**config.mk**
```make
export PLATFORM = asap7
export DESIGN_NAME = sar_controlador_dms
export DESIGN_NICKNAME = d
export VERILOG_FILES = /design/src/rtl/sar_controlador_dms.sv
export SDC_FILE = /design/constraint.sdc
export NUM_CORES = 1
export LEC_CHECK = 0
export ABC_AREA = 1
export BUFFER_PORTS_ARGS = -buffer_cell BUFx2_ASAP7_75t_R
export CAP_MARGIN = 40
export CORE_MARGIN = 2
export CORE_UTILIZATION = 52
export CORNER = BC
export DETAILED_ROUTE_END_ITERATION = 16
export HOLD_SLACK_MARGIN = 5.0
export PLACE_DENSITY = 0.77
export RECOVER_POWER = 25
export SYNTH_ARGS = -nofsm -noshare
export SYNTH_HDL_FRONTEND = slang
export SYNTH_SLANG_ARGS = --single-unit
```
**constraint.sdc**
```tcl
# times in ps, capacitances in fF
create_clock -name clk_i -period 181 [get_ports clk_i]
set_clock_uncertainty 10 [all_clocks]
set_input_delay 18.1 -clock clk_i [delete_from_list [all_inputs] [get_ports clk_i]]
set_output_delay 18.1 -clock clk_i [all_outputs]
set_load 1 [all_outputs]
```
**src/rtl/sar_controlador_dms.sv**
```systemverilog
// sar_controlador_dms: successive-approximation sequencer for comparador_dms.
// Define SAR_CMP_SYNC_EN to pass cmp_i through a two-flop synchronizer (adds two settle cycles per bit).
module sar_controlador_dms #(
    parameter int N_BITS        = 8,
    parameter int SAMPLE_CYCLES = 2,
    parameter int SETTLE_CYCLES = 2
) (
    input  logic              clk_i,
    input  logic              rst_i,
    input  logic              start_i,
    input  logic              cmp_i,
    output logic              sample_o,
    output logic [N_BITS-1:0] dac_o,
    output logic              busy_o,
    output logic              done_o,
    output logic [N_BITS-1:0] data_o
);
`ifdef SAR_CMP_SYNC_EN
    localparam int SYNC_LAT = 2;
    logic [1:0] cmp_sync;
    logic       cmp_eff;
    always_ff @(posedge clk_i or posedge rst_i)
        if (rst_i) cmp_sync <= '0;
        else       cmp_sync <= {cmp_sync[0], cmp_i};
    assign cmp_eff = cmp_sync[1];
`else
    localparam int SYNC_LAT = 0;
    logic cmp_eff;
    assign cmp_eff = cmp_i;
`endif
    localparam int CNT_MAX = (SAMPLE_CYCLES - 1 > SETTLE_CYCLES - 1 + SYNC_LAT) ?
                             SAMPLE_CYCLES - 1 : SETTLE_CYCLES - 1 + SYNC_LAT;
    localparam int CNT_W = (CNT_MAX > 0) ? $clog2(CNT_MAX + 1) : 1;
    localparam int IDX_W = $clog2(N_BITS);
    localparam logic [CNT_W-1:0] SAMPLE_LD = CNT_W'(SAMPLE_CYCLES - 1);
    localparam logic [CNT_W-1:0] SETTLE_LD = CNT_W'(SETTLE_CYCLES - 1 + SYNC_LAT);
    localparam logic [IDX_W-1:0] IDX_TOP   = IDX_W'(N_BITS - 1);

    typedef enum logic [2:0] {IDLE, SAMPLE, SETTLE, DECIDE, DONE} state_t;
    state_t            state, state_n;
    logic [CNT_W-1:0]  cnt, cnt_n;
    logic [IDX_W-1:0]  idx, idx_n;
    logic [N_BITS-1:0] dac, dac_n, data, data_n;

    always_ff @(posedge clk_i or posedge rst_i)
        if (rst_i) begin
            state <= IDLE;
            cnt   <= '0;
            idx   <= '0;
            dac   <= '0;
            data  <= '0;
        end else begin
            state <= state_n;
            cnt   <= cnt_n;
            idx   <= idx_n;
            dac   <= dac_n;
            data  <= data_n;
        end

    always_comb begin
        state_n = state;
        cnt_n   = cnt;
        idx_n   = idx;
        dac_n   = dac;
        data_n  = data;
        case (state)
            IDLE:
                if (start_i) begin
                    state_n = SAMPLE;
                    cnt_n   = SAMPLE_LD;
                end
            SAMPLE:
                if (cnt == '0) begin
                    state_n = SETTLE;
                    dac_n   = {1'b1, {(N_BITS-1){1'b0}}};
                    idx_n   = IDX_TOP;
                    cnt_n   = SETTLE_LD;
                end else cnt_n = cnt - CNT_W'(1);
            SETTLE:
                if (cnt == '0) state_n = DECIDE;
                else           cnt_n   = cnt - CNT_W'(1);
            DECIDE: begin
                dac_n[idx] = cmp_eff;
                if (idx == '0) begin
                    state_n = DONE;
                    data_n  = dac_n;
                end else begin
                    idx_n        = idx - IDX_W'(1);
                    dac_n[idx_n] = 1'b1;
                    cnt_n        = SETTLE_LD;
                    state_n      = SETTLE;
                end
            end
            DONE: begin
                state_n = IDLE;
                dac_n   = '0;
            end
            default: state_n = IDLE;
        endcase
    end

    assign sample_o = (state == SAMPLE);
    assign busy_o   = (state != IDLE);
    assign done_o   = (state == DONE);
    assign dac_o    = dac;
    assign data_o   = data;
endmodule

```
**asap7_excerpts/config.mk**
```make
# From asap7/config.mk (excerpt)
# The design's config.mk overrides what is set with ?=.
export DONT_USE_CELLS          = *x1p*_ASAP7* *xp*_ASAP7*
export DONT_USE_CELLS          += SDF* ICG*
export IO_PLACER_H             ?= M4
export IO_PLACER_V             ?= M5
export PLACE_DENSITY ?= 0.60
export MIN_ROUTING_LAYER       ?= M2
export MIN_CLK_ROUTING_LAYER   ?= M4
export MAX_ROUTING_LAYER       ?= M7
```
**asap7_excerpts/tech.lef**
```lef
# From asap7/lef/asap7_tech_1x_201209.lef (excerpt)
LAYER M2
  TYPE ROUTING ;
  DIRECTION HORIZONTAL ;
  WIDTH 0.018 ;
  PITCH 0.045 0.036 ;
END M2
LAYER M3
  TYPE ROUTING ;
  DIRECTION VERTICAL ;
  PITCH 0.036 ;
  WIDTH 0.018 ;
END M3
LAYER M4
  TYPE ROUTING ;
  DIRECTION HORIZONTAL ;
  PITCH 0.048 ;
  WIDTH 0.024 ;
END M4
LAYER M5
  TYPE ROUTING ;
  DIRECTION VERTICAL ;
  PITCH 0.048 ;
  WIDTH 0.024 ;
END M5
LAYER M6
  TYPE ROUTING ;
  DIRECTION HORIZONTAL ;
  PITCH 0.064 ;
  WIDTH 0.032 ;
END M6
LAYER M7
  TYPE ROUTING ;
  DIRECTION VERTICAL ;
  PITCH 0.064 ;
  WIDTH 0.032 ;
  TYPE ROUTING ;
  DIRECTION VERTICAL ;
END M7
# From asap7/lef/asap7sc7p5t_28_R_1x_220121a.lef (excerpt)
SITE asap7sc7p5t
  CLASS CORE ;
  SIZE 0.054 BY 0.270 ;
END asap7sc7p5t
```
**asap7_excerpts/setRC.tcl**
```tcl
# From asap7/setRC.tcl (excerpt)
# kohm/um and fF/um, for estimates until the routed wires are extracted.
set_layer_rc -layer M2 -resistance 4.62311E-02 -capacitance 1.84542E-01
set_layer_rc -layer M3 -resistance 3.63251E-02 -capacitance 1.53955E-01
set_layer_rc -layer M4 -resistance 2.03083E-02 -capacitance 1.89434E-01
set_layer_rc -layer M5 -resistance 1.93005E-02 -capacitance 1.71593E-01
set_layer_rc -layer M6 -resistance 1.18619E-02 -capacitance 1.76146E-01
set_layer_rc -layer M7 -resistance 1.25311E-02 -capacitance 1.47030E-01
set_wire_rc -signal -resistance 3.23151E-02 -capacitance 1.73323E-01
set_wire_rc -clock -resistance 5.13971E-02 -capacitance 1.44549E-01
```
**asap7_excerpts/cells.lib**
```liberty
/* Excerpt of the cell library that the flow read, with its values unchanged. It holds, for a
   selection of cell families, the type with the most instances after synthesis. Some cells of the
   worst setup path after synthesis are included. Delay tables are given for some arcs of that path,
   cut to the rows and columns near its slews and loads. The other tables are samples, cut to their
   first index points. All files have the units and conditions of the first. Other cells, attributes
   and tables are omitted. */
/* asap7/lib/NLDM/asap7sc7p5t_INVBUF_RVT_FF_nldm_220122.lib.gz */
library (asap7sc7p5t_INVBUF_RVT_FF_nldm_211120) {
  delay_model : table_lookup;
  capacitive_load_unit (1,ff);
  leakage_power_unit : "1pW";
  time_unit : "1ps";
  voltage_unit : "1V";
  input_threshold_pct_fall : 50;
  input_threshold_pct_rise : 50;
  nom_temperature : 0;
  nom_voltage : 0.77;
  output_threshold_pct_fall : 50;
  output_threshold_pct_rise : 50;
  slew_lower_threshold_pct_fall : 10;
  slew_lower_threshold_pct_rise : 10;
  slew_upper_threshold_pct_fall : 90;
  slew_upper_threshold_pct_rise : 90;
  operating_conditions (PVT_0P77V_0C) {
    process : 1;
    temperature : 0;
    voltage : 0.77;
  }
  lu_table_template (delay_template_7x7_x1) {
    variable_1 : input_net_transition;
    variable_2 : total_output_net_capacitance;
  }
  cell (BUFx6f_ASAP7_75t_R) {
    area : 0.1458;
    pin (Y) {
      direction : output;
      function : "A";
      max_capacitance : 184.32;
      timing () {
        related_pin : "A";
        timing_sense : positive_unate;
        timing_type : combinational;
        cell_rise (delay_template_7x7_x1) {
          index_1 ("10, 20, 40");
          index_2 ("2.88, 5.76, 11.52");
          values ( \
            "12.7552, 14.4453, 17.3573", \
            "15.2904, 17.0001, 19.9247", \
            "18.7636, 20.5212, 23.5191" \
          );
        }
      }
    }
    pin (A) {
      direction : input;
      capacitance : 1.33316;
    }
  }
  cell (INVx1_ASAP7_75t_R) {
    area : 0.04374;
    leakage_power () {
      value : 32.6162;
    }
    pin (Y) {
      direction : output;
      function : "!A";
      max_capacitance : 46.08;
    }
    pin (A) {
      direction : input;
      capacitance : 0.683716;
    }
  }
}
/* asap7/lib/NLDM/asap7sc7p5t_OA_RVT_FF_nldm_211120.lib.gz */
library (asap7sc7p5t_OA_RVT_FF_nldm_211120) {
  cell (OAI21x1_ASAP7_75t_R) {
    area : 0.11664;
    leakage_power () {
      value : 91.5746;
    }
    pin (Y) {
      direction : output;
      function : "(!A1 * !A2) + (!B)";
      max_capacitance : 46.08;
    }
    pin (A1) {
      direction : input;
      capacitance : 1.23921;
    }
    pin (A2) {
      direction : input;
      capacitance : 1.07892;
    }
    pin (B) {
      direction : input;
      capacitance : 1.37889;
    }
  }
}
/* asap7/lib/NLDM/asap7sc7p5t_SIMPLE_RVT_FF_nldm_211120.lib.gz */
library (asap7sc7p5t_SIMPLE_RVT_FF_nldm_250407) {
  lu_table_template (delay_template_7x7) {
    variable_1 : input_net_transition;
    variable_2 : total_output_net_capacitance;
  }
  cell (NAND2x1_ASAP7_75t_R) {
    area : 0.08748;
    cell_leakage_power : 73.0228;
    leakage_power () {
      value : 73.0228;
    }
    pin (Y) {
      direction : output;
      function : "(!A) + (!B)";
      max_capacitance : 46.08;
      timing () {
        related_pin : "A";
        timing_sense : negative_unate;
        timing_type : combinational;
        cell_rise (delay_template_7x7) {
          index_1 ("5, 10, 20");
          index_2 ("0.72, 1.44");
          values ( \
            "7.75494, 9.7572", \
            "9.39398, 11.4082", \
            "12.2943, 14.6909" \
          );
        }
      }
    }
    pin (A) {
      direction : input;
      capacitance : 1.07898;
    }
    pin (B) {
      direction : input;
      capacitance : 1.08055;
    }
  }
  cell (NOR2x1_ASAP7_75t_R) {
    area : 0.08748;
    pin (Y) {
      direction : output;
      function : "(!A * !B)";
      max_capacitance : 46.08;
      timing () {
        related_pin : "B";
        timing_sense : negative_unate;
        timing_type : combinational;
        cell_rise (delay_template_7x7) {
          index_1 ("20, 40");
          index_2 ("2.88, 5.76, 11.52");
          values ( \
            "16.3684, 23.8618, 38.6546", \
            "20.9371, 30.0901, 45.1159" \
          );
        }
      }
    }
    pin (A) {
      direction : input;
      capacitance : 1.08944;
    }
    pin (B) {
      direction : input;
      capacitance : 1.10419;
    }
  }
}
/* asap7/lib/NLDM/asap7sc7p5t_SEQ_RVT_FF_nldm_220123.lib */
library (asap7sc7p5t_SEQ_RVT_FF_nldm_220123) {
  lu_table_template (delay_template_7x7) {
    variable_1 : input_net_transition;
    variable_2 : total_output_net_capacitance;
  }
  power_lut_template (passive_power_template_7x1) {
    variable_1 : input_transition_time;
  }
  cell (DFFASRHQNx1_ASAP7_75t_R) {
    area : 0.37908;
    leakage_power () {
      value : 190.671;
    }
    pin (QN) {
      direction : output;
      function : "IQN";
      max_capacitance : 46.08;
      timing () {
        related_pin : "CLK";
        timing_sense : non_unate;
        timing_type : rising_edge;
        cell_rise (delay_template_7x7) {
          index_1 ("5, 10");
          index_2 ("1.44, 2.88, 5.76");
          values ( \
            "40.4758, 46.3054, 55.9834", \
            "42.001, 47.8334, 57.5094" \
          );
        }
      }
    }
    pin (CLK) {
      direction : input;
      capacitance : 0.503152;
      internal_power () {
        when : "(!D * !RESETN * !SETN * !QN)";
        rise_power (passive_power_template_7x1) {
          index_1 ("5, 10, 20");
          values ( \
            "0.3345, 0.32966, 0.324972" \
          );
        }
      }
    }
    pin (D) {
      direction : input;
      capacitance : 0.623429;
    }
    pin (RESETN) {
      direction : input;
      capacitance : 0.802909;
    }
    pin (SETN) {
      direction : input;
      capacitance : 1.16446;
    }
    ff (IQN,IQNN) {
      clear : "!SETN";
      clocked_on : "CLK";
      next_state : "!D";
      preset : "!RESETN";
    }
  }
}
```
# After elaboration in Yosys (flattened, before gate mapping)
# Index checks and enable logic that the tools add are counted.
# totals
regBits,23
out_inout_bits,19
word_cells,54
# classes
add_sub_neg,2
magnitude_cmp,4
n_eq_ne,8
n_mux,21
n_bitwise,1
reduce_logical,13
# op_table
op,n
8-bit case mux with 3 select lines,1
3-bit two-way mux,6
8-bit two-way mux,2
3-bit case mux with 4 select lines,1
3-bit AND reduction,3
8-bit bitwise mux,1
3-bit by 4-bit < comparator with 1-bit output (second input constant),2
2-bit != test (second input constant),4
8-bit OR,1
1-bit demux with 3-bit select,2
3-bit by 2-bit equality test with 1-bit output (second input constant),2
3-bit by 1-bit >= comparator with 1-bit output (second input constant),2
3-bit logical NOT,2
1-bit two-way mux,6
3-bit case mux with 2 select lines,1
3-bit nonzero test,2
1-bit case mux with 4 select lines,1
2-bit AND reduction,2
4-bit nonzero test,1
3-bit by 1-bit equality test with 1-bit output (second input constant),1
3-bit equality test (second input constant),1
3-bit by 1-bit subtractor with 3-bit output (second input constant),1
1-bit logical AND,2
2-bit nonzero test,1
1-bit subtractor (second input constant),1

# Longest topological paths before layout
# logic_depth
ltp_word,8
ltp_mapped,8
ltp_nobuf,6

# Least setup slack after synthesis
# No wires, ideal clock.
# synth_path
kind,register to register
start,register idx[1]
end,register cnt
setup_time_ps,15.1
t_arrival_ps,154.8
slack_ps,1.2
stages_incl_launch_ff,8
path_buffers,1
cell_sequence,DFFASRHQNx1 -> NAND2x2 -> NOR2x1 -> INVx1 -> NOR2x2 -> BUFx6f -> OAI21x1 -> NAND2x1
# synth_via
elab_chain_len,3
# synth_rtl
element,line_no,text
"start, declared",42,"logic [IDX_W-1:0] idx, idx_n;"
"start signal, assigned",55,idx <= idx_n;
3-bit logical NOT,84,if (idx == '0) begin
2-bit != test (no source line),n/a,
3-bit AND reduction (no source line),n/a,
"end signal, assigned",54,cnt <= cnt_n;
"end, declared",41,"logic [CNT_W-1:0] cnt, cnt_n;"
# No other way between the ends.
# A chain may end at the register's enable or synchronous reset.

# Worst setup path in the final report
# layout_path
start,register state[0]
end,output sample_o
# layout_via
elab_chain_len,1
# layout_rtl
element,line_no,text
"start, declared",40,"state_t state, state_n;"
"start signal, assigned",53,state <= state_n;
3-bit by 1-bit equality test with 1-bit output,102,assign sample_o = (state == SAMPLE);
"end, declared",12,"output logic sample_o,"
# No other way between the ends.

# Cells and area after synthesis, for the excerpt's cell types
# synth_cells_by_type
cell,n,total_area_um2
NAND2x1,43,3.762
INVx1,28,1.225
DFFASRHQNx1,23,8.719
OAI21x1,21,2.449
NOR2x1,21,1.837
BUFx6f,4,0.583
other types (12),36,4.243
all cells,176,22.818

# Cell delays on the worst setup path before layout
# No wires, ideal clock.
# synth_path_start
kind,register to register
launch_clock_arrival_ps,0.0
# synth_path_arcs
cell,arc,edge_in_out,input_transition_ps,load_fF,arc_delay_ps,out_arrival_ps
DFFASRHQNx1,CLK -> QN,rise -> rise,0.0,5.08,52.2,52.2
NAND2x2,B -> Y,rise -> fall,40.0,5.23,16.6,68.8
NOR2x1,B -> Y,fall -> rise,22.0,4.18,20.3,89.1
INVx1,A -> Y,rise -> fall,29.7,2.22,14.2,103.3
NOR2x2,B -> Y,fall -> rise,17.6,3.77,12.8,116.1
BUFx6f,A -> Y,rise -> rise,18.4,10.95,19.2,135.4
OAI21x1,A2 -> Y,rise -> fall,14.6,1.05,8.4,143.8
NAND2x1,A -> Y,fall -> rise,16.6,0.62,11.0,154.8
# synth_capture
t_arrival_ps,154.8
t_required_ps,155.9
slack_ps,1.2

==> flow_summary.yaml <==
status:
  status: "finished, violations left"
  violations: "negative setup slack"
power_and_ir_drop:
  power.leakage_nw: 16.0
  power.density_nw_per_um2: 49900
  ir_worst_vdd_uv: 17000
  finalPower_w: 0.00148
floorplanning:
  die_h_um: 10.6
  die_w_um: 10.6
  dieArea_sq_um: 113
  core_sq_um: 40.6
  rows: 23
  floorplan.io_pins: 23
  start_util_pct: 56.2
clocking:
  cts_buffers: 3
  htree_levels: 1
  cts_tree: "done"
  clkSinkCount: 23
  insertion_delay_ps: 36
  clk_path_buf_depth: 2
  cts-root-buf: "BUFx2"
  clk_pin_slew_ps: 28
sta:
  max_slew_margin_pct: 54.2
  holdWs_ps: 11.3
  setup_ws_ps: -6.55
  min_period_over_period_pct: 104
  rsz0062_at_grt: "yes"
  hold_viol: 0
  tightest_slew_ps: 147
  setup_viol: 2
  period_needed_ps: 188
  fmax_mhz: 5330
  finalMaxSlewViolations: 0
synth:
  async_flop_share_pct: 100
  synth.area.top_cells: "DFFASRHQNx1 38%, NAND2x1 16%, OAI21x1 11%"
  synth_flop_cell: "DFFASRHQNx1"
  synthMostInstantiatedCell: "NAND2x1"
  yosysWarnings: 1
  yosysTopAreaCell: "DFFASRHQNx1"
  syn_area_per_cell_sq_um: 0.130
  yosysUniqueCellTypes: 18
  syn_area_sq_um: 22.8
  synth-seq-cells: 23
  syn_inst: 176
  yosysTopAreaCellShare_pct: 38.2
  synth_common_cells: "43 x NAND2x1, 28 x INVx1, 23 x DFFASRHQNx1"
  yosysSeqAreaShare_pct: 38.2
worst_setup_path:
  path_cells: "INVx1 -> NAND2x1 -> NOR2x1 -> BUFx3"
  startpoint_type: "flop"
  critical_path_arrival_ps: 159
  path_delay_family: "flip-flops"
  critPathMaxFanout: 5
  end_kind: "output pin"
  max_stage_delay_ps: 59
  crit_required_ps: 153
  cpMaxStageDelayCell: "DFFASRHQNx1"
  worstSetupPathType: "flop to output pin"
  rrSetupSlack_ps: 2
  crit_buf_inv: 2
global_routing:
  grt.total_usage_pct: 5.01
  gr-usage-m4_pct: 1.80
  grt_pass1_vias: 1542
  grt_max_degree: 24
  grtUsagem3_pct: 9.90
  m2_usage_pct: 11.2
  overflow: 0
  grt_pass1_wl_um: 728
  top_usage_layer: "M2"
cells_and_area:
  finalNonFillerCells: 296
  n_fill_cell: 218
  final_core_util_pct: 72.9
  drive_gt1_share_pct: 27.6
  antenna_cells: 0
  syn_to_final_growth_pct: 29.7
  nets: 255
placement:
  hpwlAfterDp_um: 363
  gp_congestion: 0.532
  io_buffer_count: 22
  place_inst: 279
drt:
  via_count: 1702
  drtPass1Iterations: 2
  routed_via_density: 5.75
  drt_iter0_drc: 13
  wl_per_cell_um: 1.55
  routed_wirelength_um: 458
  postRouteAntennaNets: 0
  drc: 0
job:
  drv_cap: 0
worst_hold_path:
  hp-class: "input port to flop"
==> final timing paths <==
kind,start,cells after the start,to
max,state[0],4,sample_o
min,cmp_i,5,dac_o[0]
max reg2reg,state[0],7,dac_o[5]
min reg2reg,data_o[0],1,data_o[0]
max in group asynchronous,rst_i,3,idx[1]
min in group asynchronous,rst_i,3,state[1]
==> per-layer routing <==
metal  routed length [um]  part of all wire [%]  up-vias
M1                      -                     -      664
M2                    177                    39      938
M4                     41                   9.0       17
M3                    227                    50       83
M7                      0                     0        -
M6                      0                     0        0
M5                     12                   2.6        0
==> layout make-up <==
type                    count  area (sq um)  share of cell area (%)
well taps                  46          1.34                    4.53
clock buffers               4         0.452                    1.53
multi-input cells         116          12.0                    40.6
repair buffers             53          4.58                    15.5
inverters                  31          1.47                    4.98
flip-flops and latches     23          8.72                    29.5
tie cells                  23          1.01                    3.40
==> tightest hold or removal path, stage by stage <==
cell and delay (ps):
BUFx2 10, BUFx2 13, BUFx2 16, AOI21x1 8, NAND2x1 5
==> report_power, final <==
| part | total, W | internal (W) | switching (W) |
|---|---|---|---|
| clock | 0.000121 | 0.0000601 | 0.0000608 |
| sequential | 0.000375 | 0.000306 | 0.0000685 |
| combinational | 0.000982 | 0.000396 | 0.000586 |
==> sequential cells by signal, summed over array words and instances (netlist names) <==
register  flops
state         3
cnt           1
idx           3
dac_o         8
data_o        8
==> cell families (layout without fill, tap and decap cells) <==
logic type,Yosys count,after routing,share of synthesized area [%]
other cells,1,23,0.192
flops,23,23,38.2
compound gates,41,41,21.1
simple gates,75,75,31.1
buf+inv,36,88,9.39
==> cell usage in the layout (no fill, tap or decap), drive strengths merged <==
master,netlist,layout
NAND2,46,46
INV,31,31
AOI21,19,19
NOR2,23,23
OAI21,21,21
DFFASRHQN,23,23
BUF,5,57
AND2,1,1
TIEHI,1,23
OA22,1,1
OR4,2,2
NAND3,3,3
==> timing repair <==
action	CTS	global route
setup buffers	5	4
endpoints found under the hold margin	21	0
gates resized for setup	2	5
hold buffers	5	0
endpoints found under the setup margin	3	22
pin swaps	1	1
==> metrics by stage <==
step / TNS (ps) / setup slack (ps) / instance area (sq um)
2_1_floorplan: 0 / 1.15 / 23.8
3_3_place_gp: 0 / 10.2 / 27.9
3_5_place_dp: 0 / 7.51 / 27.9
4_1_cts: 0 / 0.149 / 29.1
5_1_grt: -41.1 / -11.5 / 29.6
6_report: -6.89 / -6.55 / 29.6
Note: power is estimated with default switching activity, not from simulation.
